## config.mk

```make
export PLATFORM = asap7
export DESIGN_NAME = apb_rr_master
export DESIGN_NICKNAME = d
export VERILOG_FILES = /design/src/rtl/apb_rr_master.sv
export SDC_FILE = /design/constraint.sdc
export NUM_CORES = 1
export LEC_CHECK = 0
export ABC_AREA = 0
export BUFFER_PORTS_ARGS = -buffer_cell BUFx2_ASAP7_75t_R
export CAP_MARGIN = 10
export CORE_UTILIZATION = 48
export CORNER = TC
export DETAILED_ROUTE_END_ITERATION = 7
export PLACE_DENSITY = 0.83
export SETUP_SLACK_MARGIN = 15.0
export SKIP_CTS_REPAIR_TIMING = 1
export SYNTH_ARGS = -nofsm -noshare
export SYNTH_HDL_FRONTEND = slang
export SYNTH_SLANG_ARGS = --single-unit
```

## constraint.sdc

```tcl
# times in ps, capacitances in fF
create_clock -name clock -period 390 [get_ports clock]
set_input_delay 39 -clock clock [delete_from_list [all_inputs] [get_ports clock]]
set_output_delay 39 -clock clock [all_outputs]
set_load 0.5 [all_outputs]
```

## src/rtl/apb_rr_master.sv

```systemverilog
// apb_rr_master
// Shares one APB master port between NUM_REQ local requesters. A round-robin
// arbiter picks the next requester whenever the bus can take a new transfer.
// Each transfer runs through a SETUP cycle and an ACCESS cycle, with no wait
// states. A one-cycle response pulse then returns the read data and the index
// of the requester that owned the transfer.

module apb_rr_master #(
    parameter int NUM_REQ = 4,
    parameter int ADDR_W  = 32,
    parameter int DATA_W  = 32,
    localparam int ID_W   = $clog2(NUM_REQ)
) (
    input  logic                      clock,
    input  logic                      reset,

    // requester side
    input  logic [NUM_REQ-1:0]        req_valid,
    output logic [NUM_REQ-1:0]        req_ready,
    input  logic [NUM_REQ-1:0]        req_write,
    input  logic [NUM_REQ*ADDR_W-1:0] req_addr,
    input  logic [NUM_REQ*DATA_W-1:0] req_wdata,

    // completion side
    output logic                      rsp_valid,
    output logic [ID_W-1:0]           rsp_id,
    output logic                      rsp_write,
    output logic [DATA_W-1:0]         rsp_rdata,

    // APB side
    output logic [ADDR_W-1:0]         addr,
    output logic [DATA_W-1:0]         wdata,
    output logic                      write,
    output logic                      sel,
    output logic                      enable,
    input  logic [DATA_W-1:0]         rdata
);

    typedef enum logic [1:0] {
        ST_IDLE   = 2'd0,
        ST_SETUP  = 2'd1,
        ST_ACCESS = 2'd2
    } state_t;

    // registered state
    state_t            state_q,     state_d;
    logic [ID_W-1:0]   last_q,      last_d;
    logic [ADDR_W-1:0] addr_q,      addr_d;
    logic [DATA_W-1:0] wdata_q,     wdata_d;
    logic              write_q,     write_d;
    logic              sel_q,       sel_d;
    logic              enable_q,    enable_d;
    logic              rsp_valid_q, rsp_valid_d;
    logic [ID_W-1:0]   rsp_id_q,    rsp_id_d;
    logic              rsp_write_q, rsp_write_d;
    logic [DATA_W-1:0] rsp_rdata_q, rsp_rdata_d;

    // unpacked views of the requester payload buses
    logic [ADDR_W-1:0] slot_addr  [NUM_REQ];
    logic [DATA_W-1:0] slot_wdata [NUM_REQ];

    // arbitration results
    logic              arb_en;
    logic              grant_found;
    logic [ID_W-1:0]   grant_idx;
    logic              accept;

    // The owner of the transfer on the bus is always the last granted
    // requester, because the pointer moves exactly at each acceptance.
    logic [ID_W-1:0]   owner;
    assign owner = last_q;

    // A new request can be taken whenever the bus is not in SETUP: in IDLE,
    // or in ACCESS, so that back-to-back transfers are possible.
    assign arb_en = (state_q == ST_IDLE) || (state_q == ST_ACCESS);
    assign accept = arb_en && grant_found;

    genvar gi;
    generate
        for (gi = 0; gi < NUM_REQ; gi++) begin : g_slot
            assign slot_addr[gi]  = req_addr[gi*ADDR_W +: ADDR_W];
            assign slot_wdata[gi] = req_wdata[gi*DATA_W +: DATA_W];
            assign req_ready[gi]  = accept && (grant_idx == ID_W'(gi));
        end
    endgenerate

    // Round-robin search. It starts at last+1 and wraps. Scanning from the
    // farthest candidate down to the nearest lets the nearest valid
    // requester win.
    always_comb begin
        int          cand;
        logic [ID_W-1:0] cand_idx;
        grant_found = 1'b0;
        grant_idx   = '0;
        cand        = 0;
        cand_idx    = '0;
        for (int k = NUM_REQ; k >= 1; k--) begin
            cand = int'(last_q) + k;
            if (cand >= NUM_REQ) begin
                cand = cand - NUM_REQ;
            end
            cand_idx = cand[ID_W-1:0];
            if (req_valid[cand_idx]) begin
                grant_found = 1'b1;
                grant_idx   = cand_idx;
            end
        end
    end

    // Next-state, bus and response computation.
    always_comb begin
        state_d     = state_q;
        last_d      = last_q;
        addr_d      = addr_q;
        wdata_d     = wdata_q;
        write_d     = write_q;
        rsp_valid_d = 1'b0;
        rsp_id_d    = rsp_id_q;
        rsp_write_d = rsp_write_q;
        rsp_rdata_d = rsp_rdata_q;

        case (state_q)
            ST_IDLE: begin
                if (accept) begin
                    state_d = ST_SETUP;
                end
            end
            ST_SETUP: begin
                state_d = ST_ACCESS;
            end
            ST_ACCESS: begin
                // The transfer completes at the end of this cycle. Read
                // data is captured now and reported on the next cycle.
                rsp_valid_d = 1'b1;
                rsp_id_d    = owner;
                rsp_write_d = write_q;
                rsp_rdata_d = write_q ? '0 : rdata;
                state_d     = accept ? ST_SETUP : ST_IDLE;
            end
            default: begin
                state_d = ST_IDLE;
            end
        endcase

        // Latch the granted payload. In IDLE without a grant the previous
        // values are held on the bus.
        if (accept) begin
            last_d  = grant_idx;
            addr_d  = slot_addr[grant_idx];
            wdata_d = slot_wdata[grant_idx];
            write_d = req_write[grant_idx];
        end

        // sel and enable are registered and follow the next state. This
        // keeps sel high across ACCESS->SETUP and drops only enable.
        sel_d    = (state_d == ST_SETUP) || (state_d == ST_ACCESS);
        enable_d = (state_d == ST_ACCESS);
    end

    // State register with synchronous reset. A reset during a transfer
    // aborts it silently: no response pulse, and the bus is released.
    always_ff @(posedge clock) begin
        if (reset) begin
            state_q     <= ST_IDLE;
            last_q      <= ID_W'(NUM_REQ - 1);
            addr_q      <= '0;
            wdata_q     <= '0;
            write_q     <= 1'b0;
            sel_q       <= 1'b0;
            enable_q    <= 1'b0;
            rsp_valid_q <= 1'b0;
            rsp_id_q    <= '0;
            rsp_write_q <= 1'b0;
            rsp_rdata_q <= '0;
        end else begin
            state_q     <= state_d;
            last_q      <= last_d;
            addr_q      <= addr_d;
            wdata_q     <= wdata_d;
            write_q     <= write_d;
            sel_q       <= sel_d;
            enable_q    <= enable_d;
            rsp_valid_q <= rsp_valid_d;
            rsp_id_q    <= rsp_id_d;
            rsp_write_q <= rsp_write_d;
            rsp_rdata_q <= rsp_rdata_d;
        end
    end

    assign addr      = addr_q;
    assign wdata     = wdata_q;
    assign write     = write_q;
    assign sel       = sel_q;
    assign enable    = enable_q;
    assign rsp_valid = rsp_valid_q;
    assign rsp_id    = rsp_id_q;
    assign rsp_write = rsp_write_q;
    assign rsp_rdata = rsp_rdata_q;

endmodule

```

==> flow_metrics.tcl, run 1 <==
set metrics [dict create \
    cp-start-kind "flip-flop" \
    grtUsageTotal_pct 14.0 \
    min_period_ps 363 \
    cts_tree "done" \
    grt_pass1_vias 9572 \
    synth_cells 858 \
    antennaDiodeCount 0 \
    fin_ws_ps 26.6 \
    p_per_area_nw_per_um2 7550 \
    yosys_warnings 1 \
    cp_cell_sequence "INVx2 -> OA211x2 -> BUFx16f -> OR2x2 -> AND4x1 -> BUFx2" \
    cp.arrival_ps 324 \
    vdd_ir_drop_max_v 0.00242 \
    dieArea_um2 272 \
    cts_sinks 106 \
    pre_cts_slack_ps 67.0 \
    drt_iter0_markers 440 \
    yosys-top-cells-area "DFFHQNx1, OA21x2, AO221x1, AO32x1, BUFx2" \
    endpoint_kind "output port" \
    cap_viol_max_count 0 \
    wl_um 3370 \
    cts_buffers 9 \
    path_class "reg2out" \
    hold_end "addr[25]" \
    skew_ps 6.16 \
    wl_m4_um 686 \
    drv_slew 0 \
    clock_latency_ps 70 \
    die_h_um 16.5 \
    place_hpwl_um 2340 \
    grt_pass1_wl_um 4860 \
    gr-total-overflow 0 \
    path_clk_slew_ps 41 \
    synth_area_leader_cell "DFFHQNx1" \
    fmax_ghz 2.75 \
    r2r_cells 6 \
    drc_errors 0 \
    fin_total_pwr_mw 0.988 \
    io_buffers 404 \
    m2_length_um 985 \
    yosys_register_bits 106 \
    yosysSeqAreaShare_pct 30.6 \
    setup.worst_path.start "last_q[1]" \
    slowest_stage "DFFHQNx2" \
    slew_headroom_pct 32.0 \
    route.m3.wl_um 1460 \
    crit_family "flip-flops" \
    finalNetCount 1488 \
    ys.flop_type "DFFHQNx1" \
    htree_levels 3 \
    ys_types 23 \
    drtPass1Iterations 4 \
    floorplan.initialDensity_pct 48.7 \
    leakagePower_nw 113 \
    num_rows 53 \
    rsz0062_at_grt "no" \
    worst_pin_slew_ps 218 \
    status "completed" \
    path_buf_inv 3 \
    utilization_pct 63.2 \
    hold_path_class "in2reg" \
    r2r-end "wdata[14]" \
    worstHoldStart "req_addr[121]" \
    synth_top_area_share_pct 30.6 \
    vias 10600 \
    cpPeakStageDelay_ps 83 \
    syn_area_per_cell_um2 0.118 \
    drive_gt1_share_pct 52.8 \
    drt.antenna.violating_nets 0 \
    rr_startpoint "last_q[0]" \
    worstPathRequired_ps 351 \
    grt_max_degree 84 \
    synth_nets 1156 \
    io_pins 405 \
    crit_fanout 42 \
    area_growth_pct 29.7 \
    post_drt_wl_per_cell_um 2.59 \
    vias_per_cell 8.11 \
    holdPathStages 3 \
    setup_viol 0 \
    core_um2 207 \
    gp_congestion 0.584 \
    rrSetupSlack_ps 50 \
    clockBufferDepth 2 \
    hold_viol_final 0 \
    root_buffer "BUFx4" \
    final.period_utilization_pct 93.2 \
    synth_area_um2 101 \
    synthArstFlopShare_pct 0 \
    die_w_um 16.5 \
]
worst min-delay path: stages:
cell	delay [ps]
BUFx2	15
AO221x1	22
AO32x1	23
Yosys cell counts (6+ instances only):
cell	n
AO21x1	37
OA21x2	132
BUFx3	10
BUFx2	98
BUFx6f	6
OR4x1	66
AND3x1	37
INVx1	108
AND2x2	36
AO32x1	65
DFFHQNx1	106
AO221x1	66
NAND2x1	8
AND4x1	67
worst max path at each step:
stage	endpoint	slack, ps	depth (start not counted)
floorplan	addr[12]	108	9
global placement	wdata[23]	71	6
detailed placement	wdata[29]	67	6
CTS	req_ready[0]	-16	6
global route	req_ready[0]	14	6
finish	req_ready[0]	27	6
metrics by stage:
stage / cells / setup TNS (ps) / hold slack [ps] / area, µm²
CTS: 1293 / -24.6 / -17.0 / 130
finish: 1301 / 0 / 5.22 / 131
detailed placement: 1277 / 0 / 56.5 / 127
global route: 1301 / 0 / 1.56 / 131
global placement: 1277 / 0 / 56.0 / 127
floorplan: 858 / 0 / 44.7 / 101
where the power goes:
part           total [mW]  internal (mW)  switching, mW
clock network       0.207         0.0622          0.145
logic               0.398          0.217          0.181
registers           0.383          0.372         0.0110
sequential cells by signal, indices dropped and copies added, names as in the netlist:
signal	cells
addr	32
last_q	2
rsp_id	2
rsp_rdata	32
rsp_valid	1
rsp_write	1
sel	1
state_q	2
wdata	32
write	1
logic make-up after synthesis:
family	after synthesis	synth area share [%]
compound gates	306	34.3
simple gates	222	21.2
buf+inv	224	13.8
flops	106	30.6
placed cells by master (no fill, tap or decap), drive strengths merged:
cell type	n
BUF	445
OA21	132
INV	110
DFFHQN	106
AND4	67
OR4	66
AO221	66
AO32	65
AND3	37
AO21	37
AND2	36
NAND2	8
CKINVDC	6
OA211	4
OR2	3
NOR2	2
OR3	2
AO22	1
NAND3	1
OAI21	1
layer usage:
metal	global-route usage [%]	vias up	part of all wire (%)
M1	-	3896	-
M2	29.9	5242	29
M3	25.8	1155	43
M4	7.90	257	20
M5	5.50	4	7.1
M6	0	2	0
M7	0	-	0
area by class of cell:
class / count / area (µm²)
fill: 1142 / 76.2
multi-input combinational: 528 / 56.1
timing repair buffer: 436 / 32.8
sequential: 106 / 30.9
inverter: 109 / 4.78
tap: 106 / 3.09
clock inverter: 7 / 2.27
clock buffer: 9 / 0.919
No activity file was read; power rests on OpenSTA's default activity.
==> run 2, diff against run 1 <==
==> constraint.sdc (replaced) <==
# times in ps, capacitances in fF
create_clock -name clock -period 371 [get_ports clock]
set_input_delay 37.1 -clock clock [delete_from_list [all_inputs] [get_ports clock]]
set_output_delay 37.1 -clock clock [all_outputs]
set_load 0.5 [all_outputs]
==> run 2 against run 1 <==
Compared with the run above:
- combinational power increased by 7.5%
- cell count increased by 0.61%
- routed wire length increased by 0.21%
- clock power increased by 5%
- total power increased by 6.2%
- largest power group unchanged
==> flow_metrics.tcl, run 2 (same netlist as run 1, synthesis figures left out) <==
set metrics [dict create \
    drtPass1Iterations 4 \
    place_hpwl_um 2380 \
    fin_total_pwr_mw 1.05 \
    worst_pin_slew_ps 240 \
    vias_per_cell 7.99 \
    crit_fanout 39 \
    drive_gt1_share_pct 53.4 \
    busiest_layer "M2" \
    min_period_ps 353 \
    leakagePower_nw 116 \
    clockBufferDepth 2 \
    drt_iter0_markers 434 \
    dieArea_um2 272 \
    grt_util_m4_pct 7.94 \
    io_pins 405 \
    status "completed" \
    wl_um 3380 \
    finalNetCount 1496 \
    worstPathRequired_ps 334 \
    die_w_um 16.5 \
    layout_commonest_cell "BUFx2" \
    cap_viol_max_count 0 \
    clock_latency_ps 70 \
    io_buffers 404 \
    skew_ps 6.29 \
    drv_slew 0 \
    drc_errors 0 \
    grt_max_degree 66 \
    cts_tree "done" \
    multi_input_area_um2 56.2 \
    htree_levels 3 \
    endpoint_kind "output port" \
    slew_headroom_pct 25.0 \
    hold_path_class "in2reg" \
    core_um2 207 \
    grtUsageTotal_pct 14.0 \
    layout_common_cells "BUFx2, OA21x2, INVx1" \
    p_per_area_nw_per_um2 7930 \
    num_rows 53 \
    setup_tns_ps 0 \
    cp.arrival_ps 316 \
    rsz0062_at_grt "no" \
    drt.antenna.violating_nets 0 \
    register_area_um2 30.9 \
    path_class "reg2out" \
    antennaDiodeCount 0 \
    gr-total-overflow 0 \
    area_growth_pct 31.2 \
    rrSetupSlack_ps 21 \
    post_drt_wl_per_cell_um 2.58 \
    cts_sinks 106 \
    vdd_ir_drop_max_v 0.00275 \
    use_m3_pct 25.9 \
    hold_viol_final 0 \
    gp_congestion 0.575 \
    cp-start-kind "flip-flop" \
    place_inst 1281 \
    final.period_utilization_pct 95.1 \
    fmax_ghz 2.83 \
    die_h_um 16.5 \
    root_buffer "BUFx4" \
    path_clk_slew_ps 40 \
    fin_cells 1309 \
    grt_pass1_wl_um 4850 \
    fillers 1146 \
    floorplan.initialDensity_pct 48.7 \
    cts_buffers 9 \
    grt_pass1_vias 9535 \
    setup_viol 0 \
    vias 10500 \
    grt_util_m2_pct 30.7 \
]
-- run 2: cell types whose count changed in the layout (fill, tap and decap cells not counted), sizes merged --
cell  delta
BUF      +8
-- run 2: worst paths after layout --
| path | start | to | cells past startpoint |
|---|---|---|---|
| worst max-delay path | last_q[0] | req_ready[0] | 6 |
| worst min-delay path | req_addr[114] | addr[18] | 3 |
| worst max register to register | last_q[0] | wdata[10] | 6 |
| worst min register to register | state_q[1] | state_q[1] | 1 |
-- run 2: stage by stage --
stage | hold WS, ps | util [%] | setup slack [ps] | area [µm²]
2_1_floorplan | 42.8 | - | 89.5 | 101
3_3_place_gp | 56.0 | 61.5 | 48.7 | 127
3_5_place_dp | 56.1 | 61.5 | 43.9 | 127
4_1_cts | -17.7 | 63.0 | -28.3 | 131
5_1_grt | 0.0352 | 63.9 | 8.50 | 132
6_report | 4.72 | 63.9 | 18.2 | 132
-- run 2: worst max-delay path, cell delays in order (launching register included) --
cell,delay (ps)
DFFHQNx2,79
NAND3x1,34
NAND2x2,24
BUFx12f,27
OR2x2,33
AND4x1,18
BUFx2,18
-- run 2: layout make-up --
class / count / area share (%)
sequential: 106 / 23.4
clock buffer: 9 / 0.694
multi-input combinational: 528 / 42.5
clock inverter: 7 / 1.74
timing repair buffer: 444 / 25.7
tap: 106 / 2.34
inverter: 109 / 3.61
-- run 2: metal layers --
layer / wire [µm] / part of all wire, % / vias up
M7: 0 / 0 / -
M6: 0 / 0 / 0
M5: 225 / 6.7 / 0
M4: 658 / 19 / 236
M3: 1460 / 43 / 1103
M2: 1030 / 31 / 5213
M1: - / - / 3912
-- run 2: report_power, final --
group          total, mW  internal [mW]  switching [mW]
Clock              0.218         0.0656           0.153
Sequential         0.403          0.391          0.0113
Combinational      0.428          0.235           0.194
==> run 3, diff against run 2 <==
--- a/config.mk
+++ b/config.mk
@@ -8,12 +8,13 @@
 export ABC_AREA = 0
 export BUFFER_PORTS_ARGS = -buffer_cell BUFx2_ASAP7_75t_R
 export CAP_MARGIN = 10
-export CORE_UTILIZATION = 48
+export CORE_UTILIZATION = 52
 export CORNER = TC
 export DETAILED_ROUTE_END_ITERATION = 7
-export PLACE_DENSITY = 0.83
+export PLACE_DENSITY = 0.89
 export SETUP_SLACK_MARGIN = 15.0
 export SKIP_CTS_REPAIR_TIMING = 1
+export SKIP_LAST_GASP = 1
 export SYNTH_ARGS = -nofsm -noshare
 export SYNTH_HDL_FRONTEND = slang
 export SYNTH_SLANG_ARGS = --single-unit
==> constraint.sdc (replaced) <==
# times in ps, capacitances in fF
create_clock -name clock -period 435 [get_ports clock]
set_input_delay 43.5 -clock clock [delete_from_list [all_inputs] [get_ports clock]]
set_output_delay 43.5 -clock clock [all_outputs]
set_load 0.5 [all_outputs]
==> run 3 against run 2 <==
Compared with the run above:
- critical path depth did not move
- routed wire length fell by 1.5%
- cell area decreased by 2.2%
- non-clock buffer count down 19
- utilization rose by 3.8 points
- flip-flop and latch count did not move
- critical endpoint unchanged
- highest routed layer unchanged
==> flow_metrics.tcl, run 3 (same netlist as run 1, synthesis figures left out) <==
set metrics [dict create \
    die_w_um 15.9 \
    setup_tns_ps 0 \
    seqPwrFrac_pct 38.5 \
    fmax_ghz 2.48 \
    slew_headroom_pct 22.1 \
    fin_hold_ws_ps 10.2 \
    layout_commonest_cell "BUFx2" \
    vdd_ir_drop_max_v 0.00267 \
    rsz0062_at_grt "no" \
    power_switching_mw 0.284 \
    setup_viol 0 \
    worstPathRequired_ps 392 \
    gr-total-overflow 0 \
    area_growth_pct 28.3 \
    leakagePower_nw 112 \
    io_pins 405 \
    fin_cells 1286 \
    layout_common_cells "BUFx2, OA21x2, INVx1" \
    clock_latency_ps 69 \
    p_per_area_nw_per_um2 6920 \
    fillers 1017 \
    grt_pass1_wl_um 4870 \
    htree_levels 3 \
    register_area_um2 30.9 \
    drtPass1Iterations 6 \
    cts_tree "done" \
    hold_path_class "in2reg" \
    drt.antenna.violating_nets 0 \
    drc_errors 0 \
    min_period_ps 404 \
    place_hpwl_um 2330 \
    gp_congestion 0.580 \
    status "completed" \
    cp-start-kind "flip-flop" \
    path_clk_slew_ps 35 \
    antennaDiodeCount 0 \
    worst_pin_slew_ps 249 \
    grt_pass1_vias 9494 \
    cp.arrival_ps 360 \
    die_h_um 15.9 \
    post_drt_wl_per_cell_um 2.59 \
    comb_power_share_pct 39.2 \
    grt_max_degree 78 \
    io_buffers 404 \
    finalNetCount 1477 \
    core_um2 191 \
    utilization_pct 67.7 \
    multi_input_area_um2 56.1 \
    path_class "reg2out" \
    cap_viol_max_count 0 \
    clockBufferDepth 2 \
    drive_gt1_share_pct 52.2 \
    cts_sinks 106 \
    crit_fanout 55 \
    hold_viol_final 0 \
    intPower_mw 0.612 \
    drv_slew 0 \
    grtUsageTotal_pct 15.1 \
    wl_um 3330 \
    place_inst 1269 \
    power.share.clock_pct 22.3 \
    skew_ps 5.38 \
    final.period_utilization_pct 92.8 \
    cts_buffers 9 \
    switching_share_pct 31.7 \
    drt_iter0_markers 433 \
    dieArea_um2 254 \
    root_buffer "BUFx4" \
    endpoint_kind "output port" \
    floorplan.initialDensity_pct 52.8 \
    vias_per_cell 8.18 \
    vias 10500 \
    num_rows 51 \
]
## run 3: final timing paths
check             start           end  slack (ps)  depth (start not counted)
max           last_q[0]  req_ready[0]          31                          6
min               reset     last_q[0]          10                          3
max reg2reg   last_q[1]      addr[14]          71                          6
min reg2reg  state_q[1]    state_q[1]          57                          1
## run 3: routing by layer
| layer | track usage (%) | vias up | routed length, µm |
|---|---|---|---|
| M7 | 0 | - | 0 |
| M6 | 0 | 0 | 0 |
| M5 | 5.62 | 0 | 227 |
| M4 | 9.25 | 255 | 710 |
| M3 | 27.8 | 1193 | 1460 |
| M2 | 31.6 | 5195 | 928 |
| M1 | - | 3874 | - |
## run 3: critical path: stages, from the launching register on
cell and delay (ps):
DFFHQNx1 81, NAND2x1 27, OA211x2 38, BUFx6f 37, OR2x2 37, AND4x1 31, BUFx2 19
## run 3: per-stage QoR
step	worst slack (ps)	total power [mW]	area, µm²
after global routing	26.7	0.918	129
final	31.4	0.895	129
after global placement	113	0.702	126
after CTS	38.9	0.893	129
after detailed placement	110	0.705	126
after floorplan	153	0.615	101
## run 3: power groups by stage
stage | clock network, mW | logic (mW) | registers (mW)
after floorplan | 0 | 0.260 | 0.355
after global placement | 0 | 0.345 | 0.357
after detailed placement | 0 | 0.347 | 0.357
after CTS | 0.200 | 0.348 | 0.344
after global routing | 0.207 | 0.365 | 0.346
final | 0.200 | 0.351 | 0.344
## run 3: final cells by class
cell class	instances	share of cell area [%]
clock buffers	12	1.36
clock inverters	4	0.879
inverters	109	3.69
multi-input cells	528	43.3
flip-flops and latches	106	23.9
well taps	102	2.30
repair buffers	425	24.6
